`config.mk`:
```
export PLATFORM = ihp-sg13g2
export DESIGN_NAME = odelay_load_sequencer
export DESIGN_NICKNAME = d
export VERILOG_FILES = /design/src/rtl/odelay_seq_pkg.sv /design/src/rtl/odelay_shadow_regs.sv /design/src/rtl/odelay_load_sequencer.sv
export SDC_FILE = /design/constraint.sdc
export NUM_CORES = 1
export LEC_CHECK = 0
export CAP_MARGIN = 20
export CORE_UTILIZATION = 30
export DETAILED_ROUTE_END_ITERATION = 8
export DONT_BUFFER_PORTS = 1
export GPL_ROUTABILITY_DRIVEN = 1
export GPL_TIMING_DRIVEN = 0
export SETUP_SLACK_MARGIN = 0.1
export SYNTH_ARGS = -nofsm -noshare
export SYNTH_HDL_FRONTEND = slang
export SYNTH_SLANG_ARGS = --single-unit
```
`constraint.sdc`:
```
create_clock -name clk_i -period 1.6 [get_ports clk_i]
set_clock_uncertainty 0.15 [all_clocks]
set_input_delay 0.16 -clock clk_i [delete_from_list [all_inputs] [get_ports clk_i]]
set_output_delay 0.16 -clock clk_i [all_outputs]
set_load 0.005 [all_outputs]
```
`src/rtl/odelay_seq_pkg.sv`:
```
// -----------------------------------------------------------------------------
// odelay_seq_pkg
// Shared definitions for the odelay load sequencer:
//   - state_e    : sequencer FSM states (IDLE, LOAD, SET, SETTLE)
//   - DLY_W      : width of one delay-tap value on the shared bus
//   - COARSE_W / FINE_W : split of a delay value into coarse [7:3] and fine [2:0]
//   - dly_coarse / dly_fine : field extraction helpers for that split
// -----------------------------------------------------------------------------
package odelay_seq_pkg;

  localparam int DLY_W    = 8;
  localparam int COARSE_W = 5;
  localparam int FINE_W   = 3;

  typedef enum logic [1:0] {
    ST_IDLE   = 2'd0,
    ST_LOAD   = 2'd1,
    ST_SET    = 2'd2,
    ST_SETTLE = 2'd3
  } state_e;

  function automatic logic [COARSE_W-1:0] dly_coarse(input logic [DLY_W-1:0] d);
    return d[DLY_W-1:FINE_W];
  endfunction

  function automatic logic [FINE_W-1:0] dly_fine(input logic [DLY_W-1:0] d);
    return d[FINE_W-1:0];
  endfunction

endpackage

```
`src/rtl/odelay_shadow_regs.sv`:
```
// -----------------------------------------------------------------------------
// odelay_shadow_regs
// Per-lane shadow copies of the delay values: "staged" holds the value most
// recently loaded into a lane, "applied" holds the value the lane is actually
// using after the last commit.
//
// Ports:
//   clk_i, rst_i      : clock, synchronous active-high reset (all shadows and
//                       readback registers go to DELAY_VALUE)
//   wr_en_i           : write wr_data_i into staged[wr_addr_i]
//   wr_addr_i         : lane index for the write (out-of-range writes ignored)
//   wr_data_i         : delay value to stage
//   commit_i          : copy every staged value into applied in one cycle
//   rd_addr_i         : readback lane select
//   rd_staged_o       : registered staged[rd_addr_i], 8'h00 if out of range
//   rd_applied_o      : registered applied[rd_addr_i], 8'h00 if out of range
// -----------------------------------------------------------------------------
module odelay_shadow_regs
  import odelay_seq_pkg::*;
#(
  parameter int               NUM_LANES   = 10,
  parameter int               ADDR_WIDTH  = 4,
  parameter logic [DLY_W-1:0] DELAY_VALUE = 8'h00
) (
  input  logic                  clk_i,
  input  logic                  rst_i,
  input  logic                  wr_en_i,
  input  logic [ADDR_WIDTH-1:0] wr_addr_i,
  input  logic [DLY_W-1:0]      wr_data_i,
  input  logic                  commit_i,
  input  logic [ADDR_WIDTH-1:0] rd_addr_i,
  output logic [DLY_W-1:0]      rd_staged_o,
  output logic [DLY_W-1:0]      rd_applied_o
);

  logic [DLY_W-1:0] staged_q  [NUM_LANES];
  logic [DLY_W-1:0] applied_q [NUM_LANES];
  logic [DLY_W-1:0] rd_staged_q, rd_staged_d;
  logic [DLY_W-1:0] rd_applied_q, rd_applied_d;

  // Readback mux: any address without a matching lane falls through to zero.
  always_comb begin
    rd_staged_d  = '0;
    rd_applied_d = '0;
    for (int i = 0; i < NUM_LANES; i++) begin
      if (rd_addr_i == ADDR_WIDTH'(i)) begin
        rd_staged_d  = staged_q[i];
        rd_applied_d = applied_q[i];
      end
    end
  end

  // The commit copies the pre-edge staged contents, so a write and a commit in
  // the same cycle would commit the old value. The sequencer never issues both.
  always_ff @(posedge clk_i) begin
    if (rst_i) begin
      for (int i = 0; i < NUM_LANES; i++) begin
        staged_q[i]  <= DELAY_VALUE;
        applied_q[i] <= DELAY_VALUE;
      end
      rd_staged_q  <= DELAY_VALUE;
      rd_applied_q <= DELAY_VALUE;
    end else begin
      for (int i = 0; i < NUM_LANES; i++) begin
        if (wr_en_i && (wr_addr_i == ADDR_WIDTH'(i))) begin
          staged_q[i] <= wr_data_i;
        end
        if (commit_i) begin
          applied_q[i] <= staged_q[i];
        end
      end
      rd_staged_q  <= rd_staged_d;
      rd_applied_q <= rd_applied_d;
    end
  end

  assign rd_staged_o  = rd_staged_q;
  assign rd_applied_o = rd_applied_q;

endmodule

```
`src/rtl/odelay_load_sequencer.sv`:
```
// -----------------------------------------------------------------------------
// odelay_load_sequencer
// Sequences delay-tap updates for a bank of output delay lanes sharing one
// 8-bit delay bus. LOAD commands stage a value into one lane (one-hot dly_ld
// strobe); a SET command commits all staged values with one dly_set strobe,
// followed by SETTLE_CYCLES idle cycles before done.
//
// Command handshake: a command transfers on a rising edge where
// cmd_valid_i && cmd_ready_o. cmd_ready_o is high only in IDLE; the command
// fields must be stable while cmd_valid_i is high and not yet accepted.
//
// Ports:
//   clk_i, rst_i   : clock, synchronous active-high reset (aborts any command)
//   cmd_valid_i    : command present
//   cmd_ready_o    : command accepted this edge if valid (IDLE only)
//   cmd_set_i      : 0 = LOAD cmd_data_i into lane cmd_addr_i, 1 = SET (commit)
//   cmd_addr_i     : target lane for LOAD
//   cmd_data_i     : delay value for LOAD ([7:3] coarse, [2:0] fine)
//   dly_data_o     : shared delay bus, holds its value between loads
//   dly_ld_o       : one-hot per-lane load strobe
//   dly_set_o      : common commit strobe
//   done_o         : one-cycle pulse when a command completes
//   err_o          : sticky, set by a LOAD to an address >= NUM_LANES
//   dirty_o        : a LOAD was accepted since the last commit
//   rd_addr_i      : readback lane select
//   rd_staged_o    : registered staged value of rd_addr_i
//   rd_applied_o   : registered applied value of rd_addr_i
//   state_o        : current FSM state (debug)
// -----------------------------------------------------------------------------
module odelay_load_sequencer
  import odelay_seq_pkg::*;
#(
  parameter int               NUM_LANES     = 10,
  parameter int               ADDR_WIDTH    = 4,
  parameter int               SETTLE_CYCLES = 4,
  parameter logic [DLY_W-1:0] DELAY_VALUE   = 8'h00
) (
  input  logic                  clk_i,
  input  logic                  rst_i,
  input  logic                  cmd_valid_i,
  output logic                  cmd_ready_o,
  input  logic                  cmd_set_i,
  input  logic [ADDR_WIDTH-1:0] cmd_addr_i,
  input  logic [DLY_W-1:0]      cmd_data_i,
  output logic [DLY_W-1:0]      dly_data_o,
  output logic [NUM_LANES-1:0]  dly_ld_o,
  output logic                  dly_set_o,
  output logic                  done_o,
  output logic                  err_o,
  output logic                  dirty_o,
  input  logic [ADDR_WIDTH-1:0] rd_addr_i,
  output logic [DLY_W-1:0]      rd_staged_o,
  output logic [DLY_W-1:0]      rd_applied_o,
  output state_e                state_o
);

  // Counter reload value on entering SETTLE; done is pre-registered one
  // cycle early so it is high in the cycle the counter reads zero.
  localparam logic [7:0] SETTLE_LOAD = (SETTLE_CYCLES == 0) ? 8'd0 : 8'(SETTLE_CYCLES - 1);
  localparam logic       SETTLE_ZERO = (SETTLE_CYCLES == 0);
  localparam logic       SETTLE_ONE  = (SETTLE_CYCLES == 1);
  localparam logic [ADDR_WIDTH:0] LANES_W = (ADDR_WIDTH + 1)'(NUM_LANES);

  state_e                state_q, state_d;
  logic [7:0]            cnt_q, cnt_d;
  logic [DLY_W-1:0]      dly_data_q, dly_data_d;
  logic [NUM_LANES-1:0]  dly_ld_q, dly_ld_d;
  logic                  dly_set_q, dly_set_d;
  logic                  done_q, done_d;
  logic                  err_q, err_d;
  logic                  dirty_q, dirty_d;

  logic                  cmd_fire;
  logic                  addr_ok;
  logic [NUM_LANES-1:0]  lane_sel;
  logic                  shadow_wr;
  logic                  shadow_commit;

  assign cmd_ready_o = (state_q == ST_IDLE);
  assign cmd_fire    = cmd_valid_i && cmd_ready_o;
  assign addr_ok     = ({1'b0, cmd_addr_i} < LANES_W);

  always_comb begin
    lane_sel = '0;
    for (int i = 0; i < NUM_LANES; i++) begin
      lane_sel[i] = (cmd_addr_i == ADDR_WIDTH'(i));
    end
  end

  // Next-state and next-output logic.
  always_comb begin
    state_d    = state_q;
    cnt_d      = cnt_q;
    dly_data_d = dly_data_q;
    dly_ld_d   = '0;
    dly_set_d  = 1'b0;
    done_d     = 1'b0;
    err_d      = err_q;
    dirty_d    = dirty_q;
    case (state_q)
      ST_IDLE: begin
        if (cmd_fire) begin
          if (!cmd_set_i) begin
            if (addr_ok) begin
              state_d    = ST_LOAD;
              dly_data_d = cmd_data_i;
              dly_ld_d   = lane_sel;
              dirty_d    = 1'b1;
              done_d     = 1'b1;
            end else begin
              // Bad lane: flag it and complete without touching anything else.
              err_d  = 1'b1;
              done_d = 1'b1;
            end
          end else if (dirty_q) begin
            state_d   = ST_SET;
            dly_set_d = 1'b1;
            done_d    = SETTLE_ZERO;
          end else begin
            // Nothing staged: complete immediately with no commit strobe.
            done_d = 1'b1;
          end
        end
      end
      ST_LOAD: begin
        state_d = ST_IDLE;
      end
      ST_SET: begin
        dirty_d = 1'b0;
        if (SETTLE_ZERO) begin
          state_d = ST_IDLE;
        end else begin
          state_d = ST_SETTLE;
          cnt_d   = SETTLE_LOAD;
          done_d  = SETTLE_ONE;
        end
      end
      ST_SETTLE: begin
        if (cnt_q == 8'd0) begin
          state_d = ST_IDLE;
        end else begin
          cnt_d  = cnt_q - 8'd1;
          done_d = (cnt_q == 8'd1);
        end
      end
      default: begin
        state_d = ST_IDLE;
      end
    endcase
  end

  always_ff @(posedge clk_i) begin
    if (rst_i) begin
      state_q    <= ST_IDLE;
      cnt_q      <= 8'd0;
      dly_data_q <= DELAY_VALUE;
      dly_ld_q   <= '0;
      dly_set_q  <= 1'b0;
      done_q     <= 1'b0;
      err_q      <= 1'b0;
      dirty_q    <= 1'b0;
    end else begin
      state_q    <= state_d;
      cnt_q      <= cnt_d;
      dly_data_q <= dly_data_d;
      dly_ld_q   <= dly_ld_d;
      dly_set_q  <= dly_set_d;
      done_q     <= done_d;
      err_q      <= err_d;
      dirty_q    <= dirty_d;
    end
  end

  assign shadow_wr     = cmd_fire && !cmd_set_i && addr_ok;
  assign shadow_commit = (state_q == ST_SET);

  odelay_shadow_regs #(
    .NUM_LANES   (NUM_LANES),
    .ADDR_WIDTH  (ADDR_WIDTH),
    .DELAY_VALUE (DELAY_VALUE)
  ) u_shadow (
    .clk_i        (clk_i),
    .rst_i        (rst_i),
    .wr_en_i      (shadow_wr),
    .wr_addr_i    (cmd_addr_i),
    .wr_data_i    (cmd_data_i),
    .commit_i     (shadow_commit),
    .rd_addr_i    (rd_addr_i),
    .rd_staged_o  (rd_staged_o),
    .rd_applied_o (rd_applied_o)
  );

  assign dly_data_o = dly_data_q;
  assign dly_ld_o   = dly_ld_q;
  assign dly_set_o  = dly_set_q;
  assign done_o     = done_q;
  assign err_o      = err_q;
  assign dirty_o    = dirty_q;
  assign state_o    = state_q;

endmodule

```
==> flow_metrics.py, run 1 <==
metrics = {
    "sta": {
        "min_period_ns": 1.66,
        "fin_hold_ws_ns": 0.0238,
        "rsz0062_at_grt": "true",
        "final_max_slew_viol_count": 0,
        "setup_ws_ns": -0.0551,
        "slew_headroom_pct": 86.6,
        "period_share_pct": 103,
        "setup_violations": 33,
        "fmax_ghz": 0.604,
        "finalHoldViolations": 0,
        "worst_slew_pin_slew_ns": 0.337,
        "drv_fanout": 0,
    },
    "route": {
        "firstDrtPassIters": 4,
        "dr.first_iter.drc_count": 514,
        "routedLengthmetal2_mm": 19.6,
        "drc": 0,
        "wl_per_cell_um": 35.8,
        "wl_metal4_mm": 2.57,
        "metal3_length_mm": 21.3,
        "vias": 7550,
        "ant_nets": 0,
        "routed_wl_mm": 43.8,
        "via_per_inst": 6.18,
    },
    "critical_path": {
        "path_class": "flip-flop to flip-flop",
        "r2r_slack_ns": -0.06,
        "end_kind": "flip-flop",
        "crit_required_ns": 1.63,
        "worst_setup_path_start_kind": "flip-flop",
        "crit_start": "state_o[1]",
        "critical_path.endpoint": "u_shadow.staged_q[0][38]",
        "cp.arrival_ns": 1.69,
        "r2r_cells": 10,
        "r2r-end": "u_shadow.staged_q[0][38]",
        "cp_max_fo": 8,
        "r2r_start": "state_o[1]",
    },
    "outcome": {
        "violations": "negative setup slack",
        "status": "complete, but fails checks",
    },
    "grt": {
        "grt_overflow": 0,
        "grt_max_degree": 9,
        "antenna_found_initial": 0,
        "grt_pass1_vias": 7594,
        "grt_pass1_wl_mm": 61.9,
        "grtUsageTotal_pct": 7.58,
    },
    "clock_tree": {
        "cts_buffers": 31,
        "cts.clk_slew.worst_paths_ns": 0.03,
        "cts_tree": "built",
        "numClockSinks": 208,
        "worstSkewPairLatency_ns": 0.31,
        "clock_path_buffers": 3,
        "root_buffer": "buf_8",
        "htreeDepth": 2,
    },
    "pwr": {
        "sequentialPowerShare_pct": 59.6,
        "clkPwrFrac_pct": 36.2,
        "p_sw_share_pct": 15.9,
        "p_int_uw": 10000,
        "powerDensity_nw_per_um2": 551,
        "power_frac_comb_pct": 4.2,
        "ir_worst_vdd_mv": 10.7,
        "p_switching_uw": 1900,
        "p_leak_uw": 2.26,
    },
    "flow_run": {
        "max_cap_violations": 0,
    },
    "floorplan": {
        "io_pins": 61,
        "rows": 62,
        "die_w_um": 273,
        "die-area_um2": 74300,
        "start_util_pct": 30.5,
        "tap_cells": 0,
        "chipHeight_um": 273,
        "core_um2": 55600,
    },
    "synthesis": {
        "synth-compound-area-share_pct": 12.9,
        "synth-xor-area-share_pct": 0.0857,
        "avgSynthCellArea_um2": 19.4,
        "ys_types": 31,
        "yosysTopAreaCellShare_pct": 60.2,
        "synth_top_area_cell": "dfrbpq_1",
        "ys_seq_area_share_pct": 60.2,
        "yosys_warnings": 3,
        "netlist_top_cells_area": "dfrbpq_1 60%, a22oi_1 10%, mux2_1 8.7%",
        "muxShareOfSynthArea_pct": 8.68,
        "synth_comb_area_leader": "compound AO/OA/AOI/OAI gates",
        "syn-cell-area_um2": 16900,
        "synthSimpleGateAreaFrac_pct": 11.4,
        "ys_seq_elements": 208,
        "synthCells": 873,
    },
    "cells_and_area": {
        "final_cell_mix": "208 x tiehi, 206 x dfrbpq_1, 162 x a22oi_1",
        "drive_above_1_share_pct": 10.7,
        "area_growth_pct": 27.8,
        "final_cells": 1222,
        "nNetsFinal": 1242,
        "antennaDiodeCount": 0,
        "final_common_cell": "tiehi",
    },
    "min_path": {
        "worstHoldPathType": "primary input to flip-flop",
    },
    "place": {
        "io_buffers": 0,
        "dp_hpwl_mm": 33.3,
        "dp.cells": 1140,
        "gp_congestion": 0.508,
    },
}
==> critical path, cell delays in order (launching register included) <==
cell	delay [ns]
dfrbpq_2	0.20
buf_8	0.08
buf_16	0.07
nor2_2	0.15
and3_1	0.18
buf_8	0.08
nor2b_2	0.13
and3_1	0.17
buf_8	0.09
buf_16	0.08
mux2_1	0.16
==> layout make-up <==
class                   instances  area [um2]
plain buffers                  78         767
tie cells                     208        1510
multi-input cells             492        5650
flip-flops and latches        208       10200
inverters                      94         519
clock buffers                  33        1390
repair buffers                109        1610
fillers                      3344       33900
==> registers in the layout, indices dropped and copies added, names as in the netlist <==
register	flops
u_shadow.applied_q	80
done_o	1
u_shadow.rd_staged_o	8
dly_ld_o	10
cnt_q	8
state_o	2
dirty_o	1
u_shadow.rd_applied_o	8
dly_data_o	8
u_shadow.staged_q	80
err_o	1
dly_set_o	1
==> power groups by stage <==
stage	Sequential [uW]	Combinational, uW	Clock [uW]
floorplan	7160	238	0
global placement	7170	341	0
detailed placement	7170	387	0
CTS	7110	459	4330
global route	7110	539	4510
finish	7110	502	4320
==> cells by family after synthesis <==
logic type                count (synthesis)
muxes                                    81
buffers and inverters                   172
xor gates and xnor gates                  1
other                                     1
AOI/OAI and AO/OA                       206
DFF                                     208
and+or+nand+nor                         204
==> worst min path at each step <==
stage	start	end	slack, ns	cells past startpoint
after global routing	cmd_set_i	state_o[1]	0.02	4
after detailed placement	cmd_valid_i	dly_set_o	0.1	2
final	cmd_data_i[1]	u_shadow.staged_q[0][73]	0.02	2
after floorplan	cmd_valid_i	dly_set_o	0.09	2
after CTS	cmd_addr_i[0]	dly_ld_o[0]	0.003	5
after global placement	cmd_valid_i	dly_set_o	0.1	2
==> cells in the mapped netlist <==
cell      count
buf_1        60
inv_1        94
and4_1        1
a22oi_1     162
nor4_1        3
nor3_1        6
nand4_1       2
a21o_1        3
buf_8         1
dfrbpq_1    208
or4_1         1
nand2_1      23
nand3_1       6
o21ai_1      15
nor2b_1      88
buf_2        13
mux2_1       81
and2_1       27
and3_1       21
a21oi_1      24
nor2_2        1
or3_1         3
tiehi         1
buf_4         4
or2_1         3
nor2_1       12
xor2_1        1
a221oi_1      2
nand2b_1      4
nor2b_2       1
nor4_2        2
==> layer usage <==
layer   global-route usage, %  share of wire [%]  up-vias
Metal3                   13.4                 49      350
Metal4                  0.490                5.9       26
Metal5                 0.0888               0.67        -
Metal1                      -                  -     3684
Metal2                   16.6                 45     3490
==> what timing repair did <==
| action | 4_1_cts | 5_1_grt |
|---|---|---|
| endpoints found under the setup margin | 187 | 175 |
| setup buffers | 29 | 5 |
| resized for setup | 97 | 50 |
| hold endpoints to repair | 25 | 1 |
| pin swaps | 11 | 1 |
| hold buffers | 14 | 1 |
==> metrics by stage <==
stage          worst slack, ns  TNS (ns)  util [%]  cell area, um2  power [uW]
2_1_floorplan            0.191         0         -           18400        7400
5_1_grt                 -0.138     -4.22      38.9           21600       12200
4_1_cts                -0.0511    -0.472      38.3           21300       11900
3_5_place_dp            -0.515    -46.75      34.0           18900        7560
6_report               -0.0551    -0.962      38.9           21600       11900
3_3_place_gp            -0.246     -3.78      33.2           18400        7510
Power figures use the tool's default switching activity.
==> inputs of run 2 (changes only) <==
Settings changed: CTS_BUF_LIST set to sg13g2_buf_16.
==> run 2 against run 1 <==
The run still ends with negative setup slack unresolved. Global-route usage is essentially flat. Wire length increased by 0.45%. Sequential cell count unchanged. Total power grew 2.2%. Non-clock buffer count is 1 higher. Critical path depth rose by 1. Highest routed layer unchanged. Final cell count hardly changed. Count of clock-buffer cells in the layout did not move.
==> flow_metrics.py, run 2 (synthesized netlist as in run 1, its figures left out) <==
metrics = {
    "sta": {
        "slew_headroom_pct": 87.0,
        "setup_ws_ns": -0.0626,
        "drv_fanout": 0,
        "fmax_ghz": 0.601,
        "min_period_ns": 1.66,
        "worst_slew_pin_slew_ns": 0.326,
        "period_share_pct": 104,
        "final_max_slew_viol_count": 0,
        "tns_ns": -0.759,
        "rsz0062_at_grt": "true",
        "finalHoldViolations": 0,
        "setup_violations": 25,
    },
    "cells_and_area": {
        "antennaDiodeCount": 0,
        "nNetsFinal": 1243,
        "nFillCells": 3320,
        "drive_above_1_share_pct": 11.7,
        "final_cell_mix": "208 x tiehi, 206 x dfrbpq_1, 162 x a22oi_1",
        "fin_util_pct": 39.1,
        "area_growth_pct": 28.3,
        "final_common_cell": "tiehi",
        "final_cell_area_um2": 21700,
    },
    "critical_path": {
        "r2r-end": "u_shadow.staged_q[0][56]",
        "r2r_slack_ns": -0.06,
        "r2r_start": "state_o[1]",
        "end_kind": "flip-flop",
        "worst_setup_path_start_kind": "flip-flop",
        "crit_required_ns": 1.58,
        "cp_max_fo": 8,
        "path_class": "flip-flop to flip-flop",
        "cp.arrival_ns": 1.64,
        "r2r_cells": 11,
    },
    "floorplan": {
        "tap_cells": 0,
        "die-area_um2": 74300,
        "start_util_pct": 30.5,
        "rows": 62,
        "chipHeight_um": 273,
        "io_pins": 61,
        "die_w_um": 273,
        "core_um2": 55600,
    },
    "clock_tree": {
        "worstSkewPairLatency_ns": 0.25,
        "clock_path_buffers": 3,
        "htreeDepth": 2,
        "cts_tree": "built",
        "cts.clk_slew.worst_paths_ns": 0.03,
        "cts_buffers": 31,
        "root_buffer": "buf_16",
        "numClockSinks": 208,
    },
    "grt": {
        "grt_pass1_wl_mm": 62.0,
        "grt_max_degree": 9,
        "antenna_found_initial": 0,
        "grt_overflow": 0,
        "grt_pass1_vias": 7580,
        "grtUsageTotal_pct": 7.59,
    },
    "route": {
        "routed_wl_mm": 44.0,
        "wl_per_cell_um": 36.0,
        "dr.first_iter.drc_count": 533,
        "vias": 7634,
        "drc": 0,
        "ant_nets": 0,
        "firstDrtPassIters": 5,
        "via_per_inst": 6.24,
    },
    "place": {
        "dp_hpwl_mm": 33.3,
        "io_buffers": 0,
        "gp_congestion": 0.508,
        "placedInstanceArea_um2": 18900,
    },
    "pwr": {
        "p_leak_uw": 2.26,
        "power.total_uw": 12200,
        "ir_worst_vdd_mv": 9.76,
        "powerDensity_nw_per_um2": 561,
    },
    "outcome": {
        "violations": "negative setup slack",
        "status": "complete, but fails checks",
    },
    "min_path": {
        "min_from": "cmd_data_i[5]",
        "worstHoldEndpoint": "u_shadow.staged_q[0][53]",
        "worstHoldPathType": "primary input to flip-flop",
        "min_path_cells": 3,
    },
    "flow_run": {
        "max_cap_violations": 0,
    },
}
-- run 2: cell count changes in the layout (fill, tap and decap cells not counted) --
cell and delta:
nor2_1 -1, buf_8 -3, nand2_1 -1, dlygate4sd3_1 -2
buf_4 -5, nor2_2 +1, nand2_2 +1, buf_16 +4
buf_1 -7, buf_2 +14
-- run 2: routing by layer --
layer	part of all wire [%]	wire [um]	GRT usage, %	vias to the layer above
Metal2	44	19300	16.8	3526
Metal1	-	-	-	3693
Metal4	7.3	3200	0.288	24
Metal5	0.66	291	0.0795	-
Metal3	48	21200	13.4	391
-- run 2: through the flow --
| stage | hold slack (ns) | cells | setup WS [ns] |
|---|---|---|---|
| after floorplan | 0.0944 | 1080 | 0.191 |
| after global placement | 0.0996 | 1080 | -0.246 |
| after detailed placement | 0.0996 | 1140 | -0.515 |
| after CTS | 0.00181 | 1214 | -0.0266 |
| after global routing | 0.00695 | 1223 | -0.155 |
| final | 0.0286 | 1223 | -0.0626 |
-- run 2: worst max-delay path by stage --
stage | start | end | slack (ns) | cells after the start
2_1_floorplan | state_o[1] | u_shadow.staged_q[0][32] | 0.19 | 8
3_3_place_gp | rd_addr_i[0] | u_shadow.rd_staged_o[6] | -0.25 | 6
3_5_place_dp | state_o[1] | u_shadow.staged_q[0][35] | -0.52 | 10
4_1_cts | state_o[1] | u_shadow.staged_q[0][38] | -0.03 | 10
5_1_grt | state_o[1] | u_shadow.staged_q[0][60] | -0.16 | 11
6_report | state_o[1] | u_shadow.staged_q[0][56] | -0.06 | 11
-- run 2: critical path: stages (launching register included) --
cell and delay [ns]:
dfrbpq_2 0.19, buf_8 0.08, buf_16 0.07, nor2_2 0.14, and3_1 0.18, buf_8 0.08
buf_8 0.06, nand2_2 0.05, nor3_2 0.12, buf_2 0.14, buf_8 0.11, mux2_1 0.17
-- run 2: power breakdown --
group          switching [uW]  internal, uW  total [uW]
Clock                    1570          3000        4570
Combinational             319           178         497
Sequential               21.2          7100        7120
-- run 2: repair_timing --
action / in CTS / in global routing
setup buffers: 28 / 9
hold buffers: 13 / 0
resized for setup: 95 / 59
pin swaps: 15 / 5
endpoints found under the setup margin: 191 / 179
endpoints found under the hold margin: 15 / 0
-- run 2: layout make-up --
cell class / instances / area [um2] / share of cell area (%)
inverters: 94 / 519 / 2.39
flip-flops and latches: 208 / 10200 / 46.9
repair buffers: 110 / 1600 / 7.35
plain buffers: 78 / 757 / 3.48
tie cells: 208 / 1510 / 6.95
multi-input cells: 492 / 5660 / 26.0
clock buffers: 33 / 1500 / 6.89
==> inputs of run 3 (changes only) <==
Settings changed: GPL_TIMING_DRIVEN 0 to 1.
==> run 3 against run 2 <==
The run ends with negative hold slack unresolved. Critical path depth decreased by 3. Design area decreased by 2.8%. Critical path type unchanged. Final cell count decreased by 2.2%. Die area unchanged. Non-clock buffer count decreased by 28. Fmax increased by 16%. Sequential share of layout area increased by 1.3 points. Count of clock-buffer cells in the layout unchanged. Largest cell class unchanged. Sequential power about the same. Worst setup slack improved by 0.23 ns. Sequential cell count unchanged.
==> flow_metrics.py, run 3 (synthesized netlist as in run 1, its figures left out) <==
metrics = {
    "sta": {
        "fmax_ghz": 0.696,
        "final_max_slew_viol_count": 0,
        "finalHoldViolations": 39,
        "worst_slew_pin_slew_ns": 0.341,
        "period_share_pct": 89.8,
        "fin_hold_ws_ns": -0.0388,
        "drv_fanout": 0,
        "setup_violations": 0,
        "min_period_ns": 1.44,
        "tns_ns": 0,
        "slew_headroom_pct": 86.4,
        "rsz0062_at_grt": "true",
    },
    "grt": {
        "antenna_found_initial": 1,
        "grt_max_degree": 84,
        "grt_overflow": 0,
        "grt_pass1_vias": 7148,
        "grtUsageTotal_pct": 6.44,
        "grt_pass1_wl_mm": 54.3,
    },
    "place": {
        "io_buffers": 0,
        "dp.cells": 1091,
        "placedInstanceArea_um2": 18600,
        "dp_hpwl_mm": 25.9,
        "gp_congestion": 0.492,
    },
    "route": {
        "vias": 7027,
        "wl_per_cell_um": 31.8,
        "drc": 0,
        "routed_wl_mm": 38.0,
        "via_per_inst": 5.88,
        "firstDrtPassIters": 4,
        "ant_nets": 0,
        "dr.first_iter.drc_count": 318,
    },
    "critical_path": {
        "cp_num_buf_inv": 5,
        "r2r_start": "state_o[0]",
        "crit_required_ns": 1.58,
        "critical_path.endpoint": "u_shadow.applied_q[0][78]",
        "cp.arrival_ns": 1.42,
        "crit_start": "state_o[0]",
        "slowest_stage": "dfrbpq_1",
        "worst_setup_path_start_kind": "flip-flop",
        "critPathTopFamily": "buffers and inverters",
        "cp_max_fo": 8,
        "r2r-end": "u_shadow.applied_q[0][78]",
        "path_class": "flip-flop to flip-flop",
        "r2r_slack_ns": 0.16,
        "r2r_cells": 8,
        "path_cells": "buf_1 -> nand2b_1 -> nor2_1 -> buf_2 -> buf_2 -> buf_1 -> a22oi_1 -> inv_1",
        "end_kind": "flip-flop",
        "cpPeakStageDelay_ns": 0.18,
        "cp.depth": 8,
    },
    "clock_tree": {
        "cts_buffers": 31,
        "cts_tree": "built",
        "clock_path_buffers": 3,
        "root_buffer": "buf_16",
        "worstSkewPairLatency_ns": 0.25,
        "numClockSinks": 208,
        "htreeDepth": 2,
        "cts.clk_slew.worst_paths_ns": 0.03,
    },
    "min_path": {
        "worstHoldPathType": "primary input to flip-flop",
    },
    "outcome": {
        "status": "complete, but fails checks",
        "violations": "negative hold slack",
    },
    "pwr": {
        "ir_worst_vdd_mv": 17.0,
        "p_leak_uw": 2.28,
        "powerDensity_nw_per_um2": 569,
    },
    "floorplan": {
        "die_w_um": 273,
        "start_util_pct": 30.5,
        "die-area_um2": 74300,
        "rows": 62,
        "tap_cells": 0,
        "core_um2": 55600,
        "io_pins": 61,
        "chipHeight_um": 273,
    },
    "cells_and_area": {
        "area_growth_pct": 24.7,
        "final_cell_mix": "208 x dfrbpq_1, 208 x tiehi, 162 x a22oi_1",
        "nNetsFinal": 1215,
        "drive_above_1_share_pct": 5.77,
        "nFillCells": 3418,
        "final_cell_area_um2": 21100,
        "regArea_um2": 10200,
        "final_cells": 1196,
        "multi_input_area_um2": 5600,
        "fin_util_pct": 38.0,
    },
    "flow_run": {
        "max_cap_violations": 0,
    },
}
## run 3: routing by layer
layer	routed length [um]	share of wire (%)	global-route usage [%]
Metal5	0	0	0
Metal4	925	2.4	0.0404
Metal3	18900	50	11.6
Metal2	18200	48	14.4
## run 3: timing repair
action                                  CTS  global route
gates resized for setup                   0             6
hold buffers                             51             2
hold endpoints to repair                118             1
endpoints found under the setup margin    0            26
setup buffers                             0             1
## run 3: final cells by class
class                           count  area share (%)
Tie cell                          208            7.15
Inverter                           94            2.42
Multi-Input combinational cell    492            26.5
Timing Repair Buffer              160            8.54
Sequential cell                   208            48.3
Antenna cell                        1          0.0258
Clock buffer                       33            7.09
## run 3: worst min-delay path by stage
stage                  startpoint                  endpoint  slack (ns)  depth (start not counted)
global placement      cmd_valid_i                 dly_set_o        0.10                          2
finish                      rst_i  u_shadow.staged_q[0][39]       -0.04                          2
floorplan             cmd_valid_i                 dly_set_o        0.09                          2
CTS                         rst_i  u_shadow.staged_q[0][38]       0.001                          2
global route        cmd_addr_i[2]               dly_ld_o[4]        0.03                          2
detailed placement    cmd_valid_i                 dly_set_o        0.10                          2
## run 3: report_power, final
part,total (uW),switching [uW],internal (uW)
Clock,4530,1530,3000
Combinational,367,242,125
Sequential,7120,21.1,7100
## run 3: through the flow
| step | worst slack, ns | power, uW |
|---|---|---|
| 5_1_grt | 0.0796 | 12300 |
| 2_1_floorplan | 0.191 | 7400 |
| 6_report | 0.164 | 12000 |
| 4_1_cts | 0.116 | 12000 |
| 3_5_place_dp | 0.0770 | 7450 |
| 3_3_place_gp | 0.108 | 7440 |
